### src/rtl/mpu6050_poll_sequencer_if.sv
// rtl/mpu6050_poll_sequencer_if.sv - transaction handshake between the poll sequencer and i2c_master
interface mpu6050_poll_sequencer_if;
    logic       i2c_start;
    logic [6:0] ext_slave_address_in;
    logic       ext_read_write_in;
    logic [7:0] ext_register_address_in;
    logic [7:0] ext_data_in;
    logic       i2c_done;
    logic [7:0] ext_data_out;

    modport master (
        output i2c_start, ext_slave_address_in, ext_read_write_in,
               ext_register_address_in, ext_data_in,
        input  i2c_done, ext_data_out
    );

    modport slave (
        input  i2c_start, ext_slave_address_in, ext_read_write_in,
               ext_register_address_in, ext_data_in,
        output i2c_done, ext_data_out
    );
endinterface

### src/rtl/mpu6050_poll_sequencer.sv
// rtl/mpu6050_poll_sequencer.sv - periodic register sweep with atomic snapshot publish
module mpu6050_poll_sequencer #(
    parameter logic [6:0] SLAVE_ADDRESS  = 7'h69,
    parameter logic [7:0] BASE_REG       = 8'h41,
    parameter int         NUM_REGS       = 8,
    parameter bit         INIT_EN        = 1'b1,
    parameter logic [7:0] INIT_REG       = 8'h6B,
    parameter logic [7:0] INIT_DATA      = 8'h00,
    parameter int         POLL_DIV       = 100000,
    parameter int         TIMEOUT_CYCLES = 50000
) (
    input  logic                             clk,
    input  logic                             rst,
    input  logic                             en,
    mpu6050_poll_sequencer_if.master         bus,
    input  logic [5:0]                       rd_index,
    output logic [7:0]                       rd_data,
    output logic                             sample_valid,
    output logic [15:0]                      sweep_count,
    output logic                             timeout_err,
    output logic                             busy
);
    localparam int             TW         = (POLL_DIV > 1) ? $clog2(POLL_DIV) : 1;
    localparam int             CW         = (TIMEOUT_CYCLES > 1) ? $clog2(TIMEOUT_CYCLES) : 1;
    localparam logic [TW-1:0]  TICK_LAST  = TW'(POLL_DIV - 1);
    localparam logic [CW-1:0]  TO_LAST    = CW'(TIMEOUT_CYCLES - 1);
    localparam logic [5:0]     IDX_LAST   = 6'(NUM_REGS - 1);
    localparam logic [6:0]     NUM_REGS_W = 7'(NUM_REGS);

    typedef enum logic [2:0] {
        IDLE, INIT_START, INIT_WAIT, WAIT_TICK, RD_START, RD_WAIT, PUBLISH
    } state_t;

    state_t          state, next_state;
    logic [5:0]      idx, next_idx;
    logic [TW-1:0]   timer;
    logic [CW-1:0]   tocnt;
    logic            init_done, init_pending;
    logic            sweep_start, in_wait, timed_out, tick;
    logic [6:0]      addr_q;
    logic            rw_q;
    logic [7:0]      reg_q, data_q;
    // Banks span the full rd_index range; entries at or above NUM_REGS stay zero.
    logic [7:0]      shadow   [64];
    logic [7:0]      snapshot [64];

    always_comb begin
        next_state   = state;
        next_idx     = idx;
        sweep_start  = 1'b0;
        in_wait      = (state == INIT_WAIT) || (state == RD_WAIT);
        timed_out    = in_wait && !bus.i2c_done && (tocnt == TO_LAST);
        tick         = (timer >= TICK_LAST);
        init_pending = INIT_EN && !init_done;
        case (state)
            IDLE: if (en) begin
                sweep_start = 1'b1;
                next_state  = init_pending ? INIT_START : RD_START;
            end
            INIT_START: next_state = INIT_WAIT;
            INIT_WAIT: begin
                if (bus.i2c_done) begin
                    if (!en) next_state = IDLE;
                    else begin
                        next_state  = RD_START;
                        sweep_start = 1'b1;
                    end
                end else if (timed_out) begin
                    next_state = en ? WAIT_TICK : IDLE;
                end
            end
            WAIT_TICK: begin
                if (!en) next_state = IDLE;
                else if (tick) begin
                    sweep_start = 1'b1;
                    next_state  = init_pending ? INIT_START : RD_START;
                end
            end
            RD_START: next_state = RD_WAIT;
            RD_WAIT: begin
                // A stopped or timed-out sweep is dropped; idx restarts at the next sweep.
                if (bus.i2c_done) begin
                    if (!en) next_state = IDLE;
                    else if (idx == IDX_LAST) next_state = PUBLISH;
                    else begin
                        next_state = RD_START;
                        next_idx   = idx + 6'd1;
                    end
                end else if (timed_out) begin
                    next_state = en ? WAIT_TICK : IDLE;
                end
            end
            PUBLISH: next_state = WAIT_TICK;
            default: next_state = IDLE;
        endcase
        if (sweep_start) next_idx = 6'd0;
    end

    always_ff @(posedge clk) begin
        if (!rst) begin
            state       <= IDLE;
            idx         <= 6'd0;
            timer       <= '0;
            tocnt       <= '0;
            init_done   <= 1'b0;
            timeout_err <= 1'b0;
            sweep_count <= 16'd0;
            addr_q      <= 7'd0;
            rw_q        <= 1'b0;
            reg_q       <= 8'd0;
            data_q      <= 8'd0;
            rd_data     <= 8'd0;
            for (int i = 0; i < 64; i++) begin
                shadow[i]   <= 8'd0;
                snapshot[i] <= 8'd0;
            end
        end else begin
            state <= next_state;
            idx   <= next_idx;
            if (sweep_start) timer <= '0;
            else if (state != IDLE && !tick) timer <= timer + 1'b1;
            if (state == INIT_START || state == RD_START) tocnt <= '0;
            else if (in_wait && tocnt != TO_LAST) tocnt <= tocnt + 1'b1;
            if (timed_out) timeout_err <= 1'b1;
            if (state == INIT_WAIT && bus.i2c_done) init_done <= 1'b1;
            if (state == RD_WAIT && bus.i2c_done) shadow[idx] <= bus.ext_data_out;
            if (state == PUBLISH) begin
                for (int i = 0; i < 64; i++) snapshot[i] <= shadow[i];
                sweep_count <= sweep_count + 16'd1;
            end
            // Request fields are loaded on entry to a start state and held until the next one.
            if (next_state == INIT_START) begin
                addr_q <= SLAVE_ADDRESS;
                rw_q   <= 1'b0;
                reg_q  <= INIT_REG;
                data_q <= INIT_DATA;
            end else if (next_state == RD_START) begin
                addr_q <= SLAVE_ADDRESS;
                rw_q   <= 1'b1;
                reg_q  <= BASE_REG + {2'b00, next_idx};
                data_q <= 8'd0;
            end
            // Bypass from shadow so a read in the publish cycle already sees the new sweep.
            if ({1'b0, rd_index} < NUM_REGS_W)
                rd_data <= (state == PUBLISH) ? shadow[rd_index] : snapshot[rd_index];
            else
                rd_data <= 8'd0;
        end
    end

    assign bus.i2c_start               = (state == INIT_START) || (state == RD_START);
    assign bus.ext_slave_address_in    = addr_q;
    assign bus.ext_read_write_in       = rw_q;
    assign bus.ext_register_address_in = reg_q;
    assign bus.ext_data_in             = data_q;
    assign sample_valid                = (state == PUBLISH);
    assign busy                        = (state != IDLE);
endmodule

### src/flat_wrapper.sv
// flat-port wrapper written by rule: the top's interface ports become plain ports
module mpu6050_poll_sequencer_flat 
#(
    parameter logic [6:0] SLAVE_ADDRESS  = 7'h69,
    parameter logic [7:0] BASE_REG       = 8'h41,
    parameter int         NUM_REGS       = 8,
    parameter bit         INIT_EN        = 1'b1,
    parameter logic [7:0] INIT_REG       = 8'h6B,
    parameter logic [7:0] INIT_DATA      = 8'h00,
    parameter int         POLL_DIV       = 100000,
    parameter int         TIMEOUT_CYCLES = 50000
)
  (clk, rst, en, rd_index, rd_data, sample_valid, sweep_count, timeout_err, busy, bus_i2c_start, bus_ext_slave_address_in, bus_ext_read_write_in, bus_ext_register_address_in, bus_ext_data_in, bus_i2c_done, bus_ext_data_out);
  mpu6050_poll_sequencer_if bus_i ();
  input  logic clk;
  input  logic rst;
  input  logic en;
  input  logic [5:0] rd_index;
  output logic [7:0] rd_data;
  output logic sample_valid;
  output logic [15:0] sweep_count;
  output logic timeout_err;
  output logic busy;
  output wire logic [$bits(bus_i.i2c_start)-1:0] bus_i2c_start;
  output wire logic [$bits(bus_i.ext_slave_address_in)-1:0] bus_ext_slave_address_in;
  output wire logic [$bits(bus_i.ext_read_write_in)-1:0] bus_ext_read_write_in;
  output wire logic [$bits(bus_i.ext_register_address_in)-1:0] bus_ext_register_address_in;
  output wire logic [$bits(bus_i.ext_data_in)-1:0] bus_ext_data_in;
  input wire logic [$bits(bus_i.i2c_done)-1:0] bus_i2c_done;
  input wire logic [$bits(bus_i.ext_data_out)-1:0] bus_ext_data_out;
  assign bus_i2c_start = bus_i.i2c_start;
  assign bus_ext_slave_address_in = bus_i.ext_slave_address_in;
  assign bus_ext_read_write_in = bus_i.ext_read_write_in;
  assign bus_ext_register_address_in = bus_i.ext_register_address_in;
  assign bus_ext_data_in = bus_i.ext_data_in;
  assign bus_i.i2c_done = bus_i2c_done;
  assign bus_i.ext_data_out = bus_ext_data_out;
  mpu6050_poll_sequencer #(.SLAVE_ADDRESS(SLAVE_ADDRESS), .BASE_REG(BASE_REG), .NUM_REGS(NUM_REGS), .INIT_EN(INIT_EN), .INIT_REG(INIT_REG), .INIT_DATA(INIT_DATA), .POLL_DIV(POLL_DIV), .TIMEOUT_CYCLES(TIMEOUT_CYCLES)) u_core (.clk(clk), .rst(rst), .en(en), .bus(bus_i), .rd_index(rd_index), .rd_data(rd_data), .sample_valid(sample_valid), .sweep_count(sweep_count), .timeout_err(timeout_err), .busy(busy));
endmodule
### config.mk
export PLATFORM = ihp-sg13g2
export DESIGN_NAME = mpu6050_poll_sequencer_flat
export DESIGN_NICKNAME = d
export VERILOG_FILES = /design/src/rtl/mpu6050_poll_sequencer_if.sv /design/src/rtl/mpu6050_poll_sequencer.sv /design/src/flat_wrapper.sv
export SDC_FILE = /design/constraint.sdc
export NUM_CORES = 2
export LEC_CHECK = 0
export ABC_AREA = 1
export BUFFER_PORTS_ARGS = -buffer_cell sg13g2_buf_4
export CAP_MARGIN = 20
export CORE_MARGIN = 24
export CORE_UTILIZATION = 55
export DETAILED_ROUTE_END_ITERATION = 10
export PLACE_DENSITY_LB_ADDON = 0.1
export SLEW_MARGIN = 20
export SYNTH_ARGS = -nofsm -noshare
export SYNTH_HDL_FRONTEND = slang
export SYNTH_SLANG_ARGS = --single-unit
### constraint.sdc
create_clock -name clk -period 3.22 [get_ports clk]
set_clock_uncertainty 0.2 [all_clocks]
set_input_delay 0.644 -clock clk [delete_from_list [all_inputs] [get_ports clk]]
set_output_delay 0.644 -clock clk [all_outputs]
set_load 0.02 [all_outputs]
### ihp-sg13g2_excerpts/config.mk
# From ihp-sg13g2/config.mk (excerpt)
# A value set with ?= is a default, which the design's own settings replace.
export DONT_USE_CELLS += \
sg13g2_lgcp_1 \
sg13g2_sighold \
sg13g2_slgcp_1 \
sg13g2_dfrbp_2
export CORE_MARGIN ?= 17.5
export PLACE_DENSITY ?= 0.65
export MIN_ROUTING_LAYER    ?= Metal2
export MAX_ROUTING_LAYER    ?= Metal5
### ihp-sg13g2_excerpts/tech.lef
# From ihp-sg13g2/lef/sg13g2_tech.lef (excerpt)
LAYER Metal2
  TYPE ROUTING ;
  DIRECTION VERTICAL ;
  PITCH 0.48 ;
  WIDTH 0.20 ;
END Metal2
LAYER Metal3
  TYPE ROUTING ;
  DIRECTION HORIZONTAL ;
  PITCH 0.42 ;
  WIDTH 0.20 ;
END Metal3
LAYER Metal4
  TYPE ROUTING ;
  DIRECTION VERTICAL ;
  PITCH 0.48 ;
  WIDTH 0.20 ;
END Metal4
LAYER Metal5
  TYPE ROUTING ;
  DIRECTION HORIZONTAL ;
  PITCH 0.42 ;
  WIDTH 0.20 ;
END Metal5
# From ihp-sg13g2/lef/sg13g2_stdcell.lef (excerpt)
SITE CoreSite
  CLASS CORE ;
  SIZE 0.48 BY 3.78 ;
END CoreSite
### ihp-sg13g2_excerpts/setRC.tcl
# From ihp-sg13g2/setRC.tcl (excerpt)
# Resistance in kohm and capacitance in pF, per um of wire. Final timing uses extracted values instead.
set_layer_rc -layer Metal2 -resistance 2.53519E-03 -capacitance 1.69121E-04
set_layer_rc -layer Metal3 -resistance 1.54329E-03 -capacitance 1.82832E-04
set_layer_rc -layer Metal4 -resistance 6.31424E-04 -capacitance 1.66454E-04
set_layer_rc -layer Metal5 -resistance 6.84051E-04 -capacitance 8.57431E-05
set_wire_rc -signal -resistance 2.07259E-03 -capacitance 1.73072E-04
set_wire_rc -clock -resistance 2.48603E-03 -capacitance 1.44812E-04
### ihp-sg13g2_excerpts/cells.lib
/* Parts of the Liberty data used for synthesis and timing (excerpt, values as in the source). It
   holds, for a selection of cell families, the type with the most instances after synthesis. Some
   cells of the worst setup path after synthesis are included. Delay tables are given for some arcs
   of that path. Other cells, attributes and tables are omitted. */
/* ihp-sg13g2/lib/sg13g2_stdcell_typ_1p20V_25C.lib */
library (sg13g2_stdcell_typ_1p20V_25C) {
  delay_model : table_lookup;
  capacitive_load_unit (1,pf);
  leakage_power_unit : "1pW";
  time_unit : "1ns";
  voltage_unit : "1V";
  nom_temperature : 25;
  nom_voltage : 1.2;
  operating_conditions (sg13g2_stdcell_typ_1p20V_25C) {
    process : 1;
    temperature : 25;
    voltage : 1.2;
  }
  lu_table_template (TIMING_DELAY_7x7ds1) {
    variable_1 : input_net_transition;
    variable_2 : total_output_net_capacitance;
  }
  cell (sg13g2_buf_2) {
    area : 9.072;
    pin (X) {
      direction : "output";
      function : "A";
      max_capacitance : 0.6;
      timing () {
        related_pin : "A";
        timing_sense : positive_unate;
        timing_type : combinational;
        cell_rise (TIMING_DELAY_7x7ds1) {
          index_1 ("0.0186, 0.0966, 0.174, 0.3294, 0.6408, 1.263, 2.5074");
          index_2 ("0.001, 0.0468, 0.078, 0.1296, 0.216, 0.36, 0.6");
          values ( \
            "0.0560683, 0.126202, 0.169967, 0.241918, 0.362315, 0.562233, 0.895548", \
            "0.0935084, 0.164723, 0.20844, 0.280341, 0.400506, 0.601202, 0.934418", \
            "0.117733, 0.190429, 0.234213, 0.306203, 0.42641, 0.626761, 0.960431", \
            "0.152792, 0.229717, 0.272788, 0.344359, 0.46425, 0.664215, 0.997503", \
            "0.200937, 0.287749, 0.330368, 0.401223, 0.520785, 0.719891, 1.05289", \
            "0.26609, 0.368462, 0.411913, 0.48229, 0.601108, 0.800279, 1.13212", \
            "0.354724, 0.48041, 0.528316, 0.600564, 0.719995, 0.917843, 1.24889" \
          );
        }
      }
    }
    pin (A) {
      direction : "input";
      capacitance : 0.00261926;
    }
  }
  cell (sg13g2_dfrbpq_1) {
    area : 48.9888;
    cell_leakage_power : 510.516;
    pin (Q) {
      direction : "output";
      function : "IQ";
      max_capacitance : 0.3;
    }
    pin (CLK) {
      direction : "input";
      capacitance : 0.00276968;
    }
    pin (D) {
      direction : "input";
      capacitance : 0.00141962;
    }
    pin (RESET_B) {
      direction : "input";
      capacitance : 0.00508666;
    }
    ff (IQ,IQN) {
      clear : "RESET_B'";
      clocked_on : "CLK";
      next_state : "D";
    }
  }
  cell (sg13g2_inv_1) {
    area : 5.4432;
    cell_leakage_power : 63.0032;
    pin (Y) {
      direction : "output";
      function : "!(A)";
      max_capacitance : 0.3;
    }
    pin (A) {
      direction : "input";
      capacitance : 0.00286745;
    }
  }
  cell (sg13g2_nand2_1) {
    area : 7.2576;
    cell_leakage_power : 81.2456;
    pin (Y) {
      direction : "output";
      function : "!(A*B)";
      max_capacitance : 0.3;
    }
    pin (A) {
      direction : "input";
      capacitance : 0.00288593;
    }
    pin (B) {
      direction : "input";
      capacitance : 0.00297812;
    }
  }
  cell (sg13g2_nand3_1) {
    area : 9.072;
    pin (Y) {
      direction : "output";
      function : "!(A*B*C)";
      max_capacitance : 0.3;
      timing () {
        related_pin : "A";
        timing_sense : negative_unate;
        timing_type : combinational;
        cell_fall (TIMING_DELAY_7x7ds1) {
          index_1 ("0.0186, 0.0966, 0.174, 0.3294, 0.6408, 1.263, 2.5074");
          index_2 ("0.001, 0.0234, 0.039, 0.0648, 0.108, 0.18, 0.3");
          values ( \
            "0.0439296, 0.180243, 0.273306, 0.426913, 0.684112, 1.11264, 1.82685", \
            "0.0694206, 0.217081, 0.310674, 0.464647, 0.722055, 1.15111, 1.86538", \
            "0.0856332, 0.252329, 0.347774, 0.502035, 0.759518, 1.18809, 1.90242", \
            "0.108146, 0.311207, 0.416124, 0.575859, 0.834069, 1.2623, 1.97746", \
            "0.140848, 0.401689, 0.527262, 0.708536, 0.98259, 1.41476, 2.12781", \
            "0.187646, 0.531913, 0.692326, 0.915855, 1.23504, 1.70455, 2.43509", \
            "0.254861, 0.712685, 0.926169, 1.21319, 1.61689, 2.17871, 2.99382" \
          );
        }
      }
    }
    pin (A) {
      direction : "input";
      capacitance : 0.00287977;
    }
    pin (B) {
      direction : "input";
      capacitance : 0.00300949;
    }
    pin (C) {
      direction : "input";
      capacitance : 0.00297917;
    }
  }
  cell (sg13g2_nor3_2) {
    area : 16.3296;
    pin (Y) {
      direction : "output";
      function : "!(A+B+C)";
      max_capacitance : 0.6;
      timing () {
        related_pin : "C";
        timing_sense : negative_unate;
        timing_type : combinational;
        cell_rise (TIMING_DELAY_7x7ds1) {
          index_1 ("0.0186, 0.0966, 0.174, 0.3294, 0.6408, 1.263, 2.5074");
          index_2 ("0.001, 0.0468, 0.078, 0.1296, 0.216, 0.36, 0.6");
          values ( \
            "0.0462979, 0.253526, 0.390759, 0.617562, 0.997037, 1.62928, 2.68308", \
            "0.0695274, 0.282839, 0.420789, 0.648393, 1.02916, 1.66096, 2.71514", \
            "0.0837911, 0.313448, 0.451341, 0.678827, 1.05892, 1.69223, 2.74592", \
            "0.103388, 0.372808, 0.514885, 0.74282, 1.1224, 1.75539, 2.80949", \
            "0.131708, 0.469908, 0.631673, 0.872589, 1.25616, 1.88833, 2.94145", \
            "0.171893, 0.606864, 0.806901, 1.08925, 1.50625, 2.1514, 3.20189", \
            "0.229713, 0.794729, 1.05377, 1.40776, 1.91268, 2.63493, 3.73142" \
          );
        }
      }
    }
    pin (A) {
      direction : "input";
      capacitance : 0.00575969;
    }
    pin (B) {
      direction : "input";
      capacitance : 0.0057518;
    }
    pin (C) {
      direction : "input";
      capacitance : 0.00557185;
    }
  }
  cell (sg13g2_o21ai_1) {
    area : 9.072;
    cell_leakage_power : 126.64;
    pin (Y) {
      direction : "output";
      function : "!((A1+A2)*B1)";
      max_capacitance : 0.3;
    }
    pin (A1) {
      direction : "input";
      capacitance : 0.00337155;
    }
    pin (A2) {
      direction : "input";
      capacitance : 0.0033406;
    }
    pin (B1) {
      direction : "input";
      capacitance : 0.00320963;
    }
  }
}
# [Word level (Yosys, flattened, before mapping)]
# Memories as Yosys holds them, arrays and structs flattened.
# Index checks and enable logic that the tools add are counted.
[classes] add_sub_neg=5 magnitude_cmp=2 eq_ne=11 n_mux=101 n_bitwise=65 reduce_logical=18
[op_table] op="$mux W8" count=66
[op_table] op="$or A1 B1 Y1" count=64
[op_table] op="$mux W6" count=6
[op_table] op="$add A16 B1 Y16 const B" count=2
[op_table] op="$mux W7" count=4
[op_table] op="$mux W3" count=9
[op_table] op="$pmux W3 S7" count=1
[op_table] op="$add A17 B1 Y17 const B" count=1
[op_table] op="$ge A17 B17 Y1 const B" count=1
[op_table] op="$eq A16 B16 Y1 const B" count=1
[op_table] op="$ne A16 B16 Y1 const B" count=1
[op_table] op="$eq A3 B3 Y1 const B" count=4
[op_table] op="$mux W1" count=12
[op_table] op="$add A7 B6 Y8 const A" count=1
[op_table] op="$reduce_or A8 Y1" count=1
[op_table] op="$add A6 B1 Y6 const B" count=1
[op_table] op="$eq A3 B1 Y1 const B" count=2
[op_table] op="$eq A3 B2 Y1 const B" count=2
[op_table] op="$eq A6 B3 Y1 const B" count=1
[op_table] op="$logic_and A1 B1 Y1" count=6
[op_table] op="$lt A6 B4 Y1 const B" count=1
[op_table] op="$reduce_or A2 Y1" count=3
[op_table] op="$mux W2" count=2
[op_table] op="$logic_not A3 Y1" count=1
[op_table] op="other kinds (7)" count=9
[word_totals] reg_bits=81 mem_bits_rw=1024 out_inout_bits=52 n_memories=2
[memory_table] memory="u_core.shadow" depth=64 word_bits=8 read_ports=65 rd_ports_with_merged_regs=0 wr=64 line_no="mpu6050_poll_sequencer.sv:44" text="logic [7:0] shadow [64];"
[memory_table] memory="u_core.snapshot" depth=64 word_bits=8 read_ports=1 rd_ports_with_merged_regs=0 wr=64 line_no="mpu6050_poll_sequencer.sv:45" text="logic [7:0] snapshot [64];"

# [Logic depth before layout (Yosys ltp)]
[logic_depth] word_depth=10 mapped_depth=21 mapped_depth_nobuf=20

# [Worst setup path before layout]
# OpenSTA, ideal clock, no wires.
[synth_path] kind="input to register" start="in en" end="reg u_core.reg_q[5], in the netlist u_core.bus.ext_register_address_in[5]" setup_time_ns=0.118 arrival_ns=1.713 required_time_ns=2.902 path_slack_ns=1.188 path_stages=15 cell_sequence="buf_2 nand2_1 nand2b_1 buf_4 inv_1 nor2_1 o21ai_1 nand4_1 buf_4 nor3_2 nand3_1 nand2_2 nor2_2 nor2b_2 nor2b_2"
[synth_between] elab_chain_len=7 word_cells_on_any_way=23
[synth_rtl] item="from (decl)" line_no="flat_wrapper.sv:17" text="input logic en;"
[synth_rtl] item="$mux W1 / $mux W6 (equally long branches)" line_no="mpu6050_poll_sequencer.sv:56, mpu6050_poll_sequencer.sv:63, mpu6050_poll_sequencer.sv:83"
[synth_rtl] item="$mux W1 / $mux W6 (equally long branches)" line_no="mpu6050_poll_sequencer.sv:62, mpu6050_poll_sequencer.sv:82"
[synth_rtl] item="$pmux W1 S3 / $mux W6 (equally long branches)" line_no="mpu6050_poll_sequencer.sv:55" text="case (state)"
[synth_rtl] item="$mux W6" line_no="mpu6050_poll_sequencer.sv:96" text="if (sweep_start) next_idx = 6'd0;"
[synth_rtl] item="$add A7 B6 Y8" line_no="mpu6050_poll_sequencer.sv:140" text="reg_q <= BASE_REG + {2'b00, next_idx};"
[synth_rtl] item="$mux W7" line_no="mpu6050_poll_sequencer.sv:137" text="end else if (next_state == RD_START) begin"
[synth_rtl] item="$mux W7" line_no="mpu6050_poll_sequencer.sv:132" text="if (next_state == INIT_START) begin"
[synth_rtl] item="to (signal assigned)" line_no="mpu6050_poll_sequencer.sv:140"
[synth_rtl] item="to (decl)" line_no="mpu6050_poll_sequencer.sv:42" text="logic [7:0] reg_q, data_q;"
# Parallel ways exist; a longest one is shown, timed or not. The select of a mux whose other input is x is not followed.
# A chain may end at the register's enable or synchronous reset.

# [Worst setup path after layout]
[layout_path] start="in rd_index[2]" end="reg u_core.rd_data[6]"
[layout_between] elab_chain_len=2 word_cells_on_any_way=5
[layout_rtl] item="from (decl)" line_no="flat_wrapper.sv:18" text="input logic [5:0] rd_index;"
[layout_rtl] item="$mem_v2 Z64 W8 (tied with other cells)"
[layout_rtl] item="$mux W8 / $reduce_and A2 Y1 (equally long branches)"
[layout_rtl] item="to (signal assigned)" line_no="mpu6050_poll_sequencer.sv:145" text="rd_data <= (state == PUBLISH) ? shadow[rd_index] : snapshot[rd_index];"
[layout_rtl] item="to (decl)" line_no="mpu6050_poll_sequencer.sv:17" text="output logic [7:0] rd_data,"
# Parallel ways exist; a longest one is shown, timed or not.

# [Use of the excerpt's cells after synthesis]
[synth_cell_usage] cell="o21ai_1" count=497 area_um2=4508.8
[synth_cell_usage] cell="nand2_1" count=466 area_um2=3382.0
[synth_cell_usage] cell="dfrbpq_1" count=430 area_um2=21065.2
[synth_cell_usage] cell="inv_1" count=290 area_um2=1578.5
[synth_cell_usage] cell="nand3_1" count=104 area_um2=943.5
[synth_cell_usage] cell="buf_2" count=30 area_um2=272.2
[synth_cell_usage] cell="nor3_2" count=7 area_um2=114.3
[synth_cell_usage] cell="types not in the excerpt (32)" count=827 area_um2=7510.9
[synth_cell_usage] cell="total" count=2651 area_um2=39375.4

# [Worst setup path after synthesis, arc by arc]
# OpenSTA, ideal clock, no wires.
[synth_launch] kind="input to register" input_arrival_ns=0.6440
[synth_arcs] cell="buf_2" pins="A -> X" edges="rise -> rise" input_slew_ns=0.0000 fanout=6 load_cap_pF=0.0184 arc_delay_ns=0.0737 out_arrival_ns=0.7177
[synth_arcs] cell="nand2_1" pins="B -> Y" edges="rise -> fall" input_slew_ns=0.0482 fanout=2 load_cap_pF=0.0051 arc_delay_ns=0.0622 out_arrival_ns=0.7799
[synth_arcs] cell="nand2b_1" pins="A_N -> Y" edges="fall -> fall" input_slew_ns=0.0460 fanout=1 load_cap_pF=0.0036 arc_delay_ns=0.0849 out_arrival_ns=0.8648
[synth_arcs] cell="buf_4" pins="A -> X" edges="fall -> fall" input_slew_ns=0.0450 fanout=6 load_cap_pF=0.0203 arc_delay_ns=0.0886 out_arrival_ns=0.9534
[synth_arcs] cell="inv_1" pins="A -> Y" edges="fall -> rise" input_slew_ns=0.0312 fanout=3 load_cap_pF=0.0090 arc_delay_ns=0.0480 out_arrival_ns=1.0014
[synth_arcs] cell="nor2_1" pins="B -> Y" edges="rise -> fall" input_slew_ns=0.0464 fanout=1 load_cap_pF=0.0032 arc_delay_ns=0.0354 out_arrival_ns=1.0368
[synth_arcs] cell="o21ai_1" pins="A2 -> Y" edges="fall -> rise" input_slew_ns=0.0238 fanout=2 load_cap_pF=0.0062 arc_delay_ns=0.0973 out_arrival_ns=1.1341
[synth_arcs] cell="nand4_1" pins="D -> Y" edges="rise -> fall" input_slew_ns=0.0981 fanout=1 load_cap_pF=0.0036 arc_delay_ns=0.1297 out_arrival_ns=1.2638
[synth_arcs] cell="buf_4" pins="A -> X" edges="fall -> fall" input_slew_ns=0.0807 fanout=4 load_cap_pF=0.0164 arc_delay_ns=0.1030 out_arrival_ns=1.3668
[synth_arcs] cell="nor3_2" pins="C -> Y" edges="fall -> rise" input_slew_ns=0.0296 fanout=2 load_cap_pF=0.0058 arc_delay_ns=0.0715 out_arrival_ns=1.4384
[synth_arcs] cell="nand3_1" pins="A -> Y" edges="rise -> fall" input_slew_ns=0.0780 fanout=2 load_cap_pF=0.0085 arc_delay_ns=0.1119 out_arrival_ns=1.5503
[synth_arcs] cell="nand2_2" pins="A -> Y" edges="fall -> rise" input_slew_ns=0.1012 fanout=2 load_cap_pF=0.0088 arc_delay_ns=0.0552 out_arrival_ns=1.6055
[synth_arcs] cell="nor2_2" pins="B -> Y" edges="rise -> fall" input_slew_ns=0.0438 fanout=1 load_cap_pF=0.0055 arc_delay_ns=0.0328 out_arrival_ns=1.6383
[synth_arcs] cell="nor2b_2" pins="A -> Y" edges="fall -> rise" input_slew_ns=0.0294 fanout=1 load_cap_pF=0.0058 arc_delay_ns=0.0481 out_arrival_ns=1.6865
[synth_arcs] cell="nor2b_2" pins="A -> Y" edges="rise -> fall" input_slew_ns=0.0439 fanout=1 load_cap_pF=0.0014 arc_delay_ns=0.0269 out_arrival_ns=1.7134
[synth_capture] arrival_ns=1.7134 required_time_ns=2.9016 path_slack_ns=1.1882

==> flow_metrics.tcl <==
set metrics [dict create \
    leakage_nw 1770 \
    slew_headroom 0.744 \
    critPathBufInv 6 \
    slowest_stage "buf_2" \
    status "completed" \
    drv_slew 0 \
    critPathCaptureType "register" \
    crit_path_start "rd_index[2]" \
    dieArea_sq_um 99600 \
    routed_wl_um 79300 \
    synth_top_area_share 0.535 \
    num_tap_cells 0 \
    stdcell_area_sq_um 45600 \
    placementRows 70 \
    num-nets-final 3185 \
    crit_family "buffers and inverters" \
    die_x_um 316 \
    final.period_utilization 0.685 \
    seqPwrFrac 0.603 \
    regToRegSetupSlack_ps 1090 \
    synthTopCellsByCount "o21ai_1 (497), nand2_1 (466), dfrbpq_1 (430), inv_1 (290), buf_1 (220)" \
    clockPowerShare 0.352 \
    grt_util_all_layers 0.103 \
    crit-reg2reg-launch "u_core.state[0]" \
    port_buffers 58 \
    htreeDepth 3 \
    hold_path.class "reg -> reg" \
    cts.sinks 430 \
    grt_antenna_before_repair 0 \
    io_pins 70 \
    insertion_delay_ps 360 \
    timing.rr.end "u_core.bus.ext_register_address_in[5]" \
    internal_power_mw 10.1 \
    yosysWarnings 1 \
    cts_tree "built" \
    start_kind "primary input" \
    antenna_cells 0 \
    synth_top_cell_by_area "dfrbpq_1" \
    gp_congestion 0.493 \
    overflow 0 \
    path_clk_slew_ps 30 \
    drive_above_1_share 0.0631 \
    crit_arrival_ps 2230 \
    finalCriticalPeriod_ps 2210 \
    grt_max_degree 9 \
    path_class "in -> reg" \
    core_sq_um 70700 \
    grt_pass1_vias 18200 \
    cts_buffers 63 \
    synth_seq_area_share 0.535 \
    clockBufferDepth 3 \
    crit_chain "buf_4 > buf_1 > buf_2 > buf_1 > buf_1 > buf_1 > a21o_1 > a21oi_1 > o21ai_1 > nand3_1 > nand3_1 > and3_1" \
    drc 0 \
    initial_core_util 0.557 \
    peakVddDrop_v 0.0118 \
    cts-root-buf "buf_8" \
    tightestPinTransition_ps 643 \
    powerDensity_nw_per_um2 264 \
    crit_fanout 8 \
    place_hpwl_um 60500 \
    p_comb_frac 0.044 \
    wire_per_inst_um 25.0 \
    hold_viol_final 0 \
    setup_viol 0 \
    timing.fmax_mhz 453 \
    crit_top_cell "buf_1" \
    synth-seq-cells 430 \
    whs_endpoint "u_core.snapshot[29][2]" \
    rsz0062_at_grt "false" \
    yosysMostFrequentCell "o21ai_1" \
    synth-main-ff-cell "dfrbpq_1" \
    placedInstanceArea_sq_um 42900 \
    ctsResizeCount 0 \
    area_delta_synth_final_pct 15.9 \
    via_count 18200 \
    syn_area_sq_um 39400 \
    hp-start "u_core.snapshot[29][2]" \
    avgSynthCellArea_sq_um 14.9 \
    postSynthCellCount 2651 \
    hold_buffers 0 \
    first_iter_violations 996 \
    p_switching_mw 1.93 \
    die_y_um 316 \
    crit_required_ps 3250 \
    synth.area.top_cells "dfrbpq_1 (53%), o21ai_1 (11%), nand2_1 (8.6%)" \
    maxCapViolations 0 \
    ant_nets 0 \
    post-cts-setup-buffer-count 0 \
    rr_worst_depth 13 \
    cp_slowest_stage_delay_ps 190 \
    first_pass_iters 5 \
    swShare 0.160 \
    grt_pass1_wl_um 122000 \
    viasPerCell 5.74 \
    ys_types 39 \
    tns_ps 0 \
    hold_path_depth 2 \
    fanout_violations 0 \
]
==> area by class of cell <==
| type | count | area (sq um) |
|---|---|---|
| fillers | 3692 | 25100 |
| flip-flops and latches | 430 | 21100 |
| clock buffers | 65 | 2750 |
| clock inverters | 1 | 7.26 |
| repair buffers | 273 | 2420 |
| tie cells | 441 | 3200 |
| multi-input cells | 1652 | 14400 |
| inverters | 306 | 1750 |
==> sequential cells by signal, summed over array words and instances, names as in the netlist <==
signal,flops
u_core.bus.ext_register_address_in,8
u_core.state,3
u_core.shadow,176
u_core.timer,17
u_core.tocnt,16
u_core.sweep_count,16
u_core.rd_data,8
u_core.bus.ext_slave_address_in,1
u_core.idx,6
u_core.snapshot,176
u_core.timeout_err,1
u_core.bus.ext_read_write_in,1
u_core.init_done,1
==> per-layer routing <==
metal | share of wire | up-vias | wire, um | global-route usage
Metal5 | 0.000025 | - | 2 | 0
Metal4 | 0.035 | 2 | 2780 | 0.000986
Metal3 | 0.45 | 494 | 35900 | 0.168
Metal2 | 0.51 | 8232 | 40600 | 0.251
Metal1 | - | 9463 | - | -
==> placed cells by master, fill, tap and decap left out, types with 11 or more instances in the layout <==
cell type	count
a22oi_1	19
buf_4	59
a21o_1	40
nor2_2	12
nand3_1	104
nor2b_1	14
inv_1	290
dfrbpq_1	430
nor3_1	56
o21ai_1	497
buf_16	56
nand2_2	25
a21oi_1	172
nand2b_1	57
tielo	11
buf_1	207
nor2_1	133
nand2_1	466
tiehi	430
==> per-stage QoR <==
stage / utilization / hold WS (ps) / instances / total power, mW / worst slack, ps
finish: 0.645 / 95.5 / 3168 / 12.0 / 1010
floorplan: - / 74.7 / 3090 / 7.70 / 1190
detailed placement: 0.606 / 89.9 / 3102 / 7.85 / 696
CTS: 0.645 / 96.2 / 3168 / 12.1 / 1070
global route: 0.645 / 110 / 3168 / 12.3 / 892
global placement: 0.606 / 85.4 / 3102 / 7.84 / 719
==> logic make-up after synthesis <==
logic type             share of synthesized area
AO/OA/AOI/OAI                              0.173
other                                   0.000369
AND/OR/NAND/NOR                            0.187
buffers and inverters                     0.0984
flip-flops                                 0.535
XOR/XNOR                                 0.00184
multiplexers                             0.00369
==> worst reg2reg max path, stage by stage, from the launching register on <==
cell and delay, ps:
dfrbpq_1 310, inv_8 60, nor3_2 140, nand2b_1 230
inv_1 120, nor2_1 50, o21ai_1 140, nand4_1 280
nor3_2 130, nand3_1 170, nand2_2 70, nor2_2 40
nor2b_2 60, nor2b_2 30
==> worst max path at each step <==
stage,slack [ps],depth (start not counted),to
2_1_floorplan,1190,15,u_core.bus.ext_register_address_in[5]
3_3_place_gp,720,12,u_core.rd_data[6]
3_5_place_dp,700,12,u_core.rd_data[6]
4_1_cts,1070,12,u_core.rd_data[6]
5_1_grt,890,12,u_core.rd_data[6]
6_report,1010,12,u_core.rd_data[6]
==> power by group through the flow <==
stage          Combinational, mW  Clock (mW)  Sequential (mW)
6_report                   0.533        4.25             7.27
5_1_grt                    0.591        4.46             7.27
4_1_cts                    0.517        4.28             7.27
3_5_place_dp               0.515           0             7.33
3_3_place_gp               0.508           0             7.33
2_1_floorplan              0.364           0             7.34
Note: power is estimated with default switching activity, not from simulation.
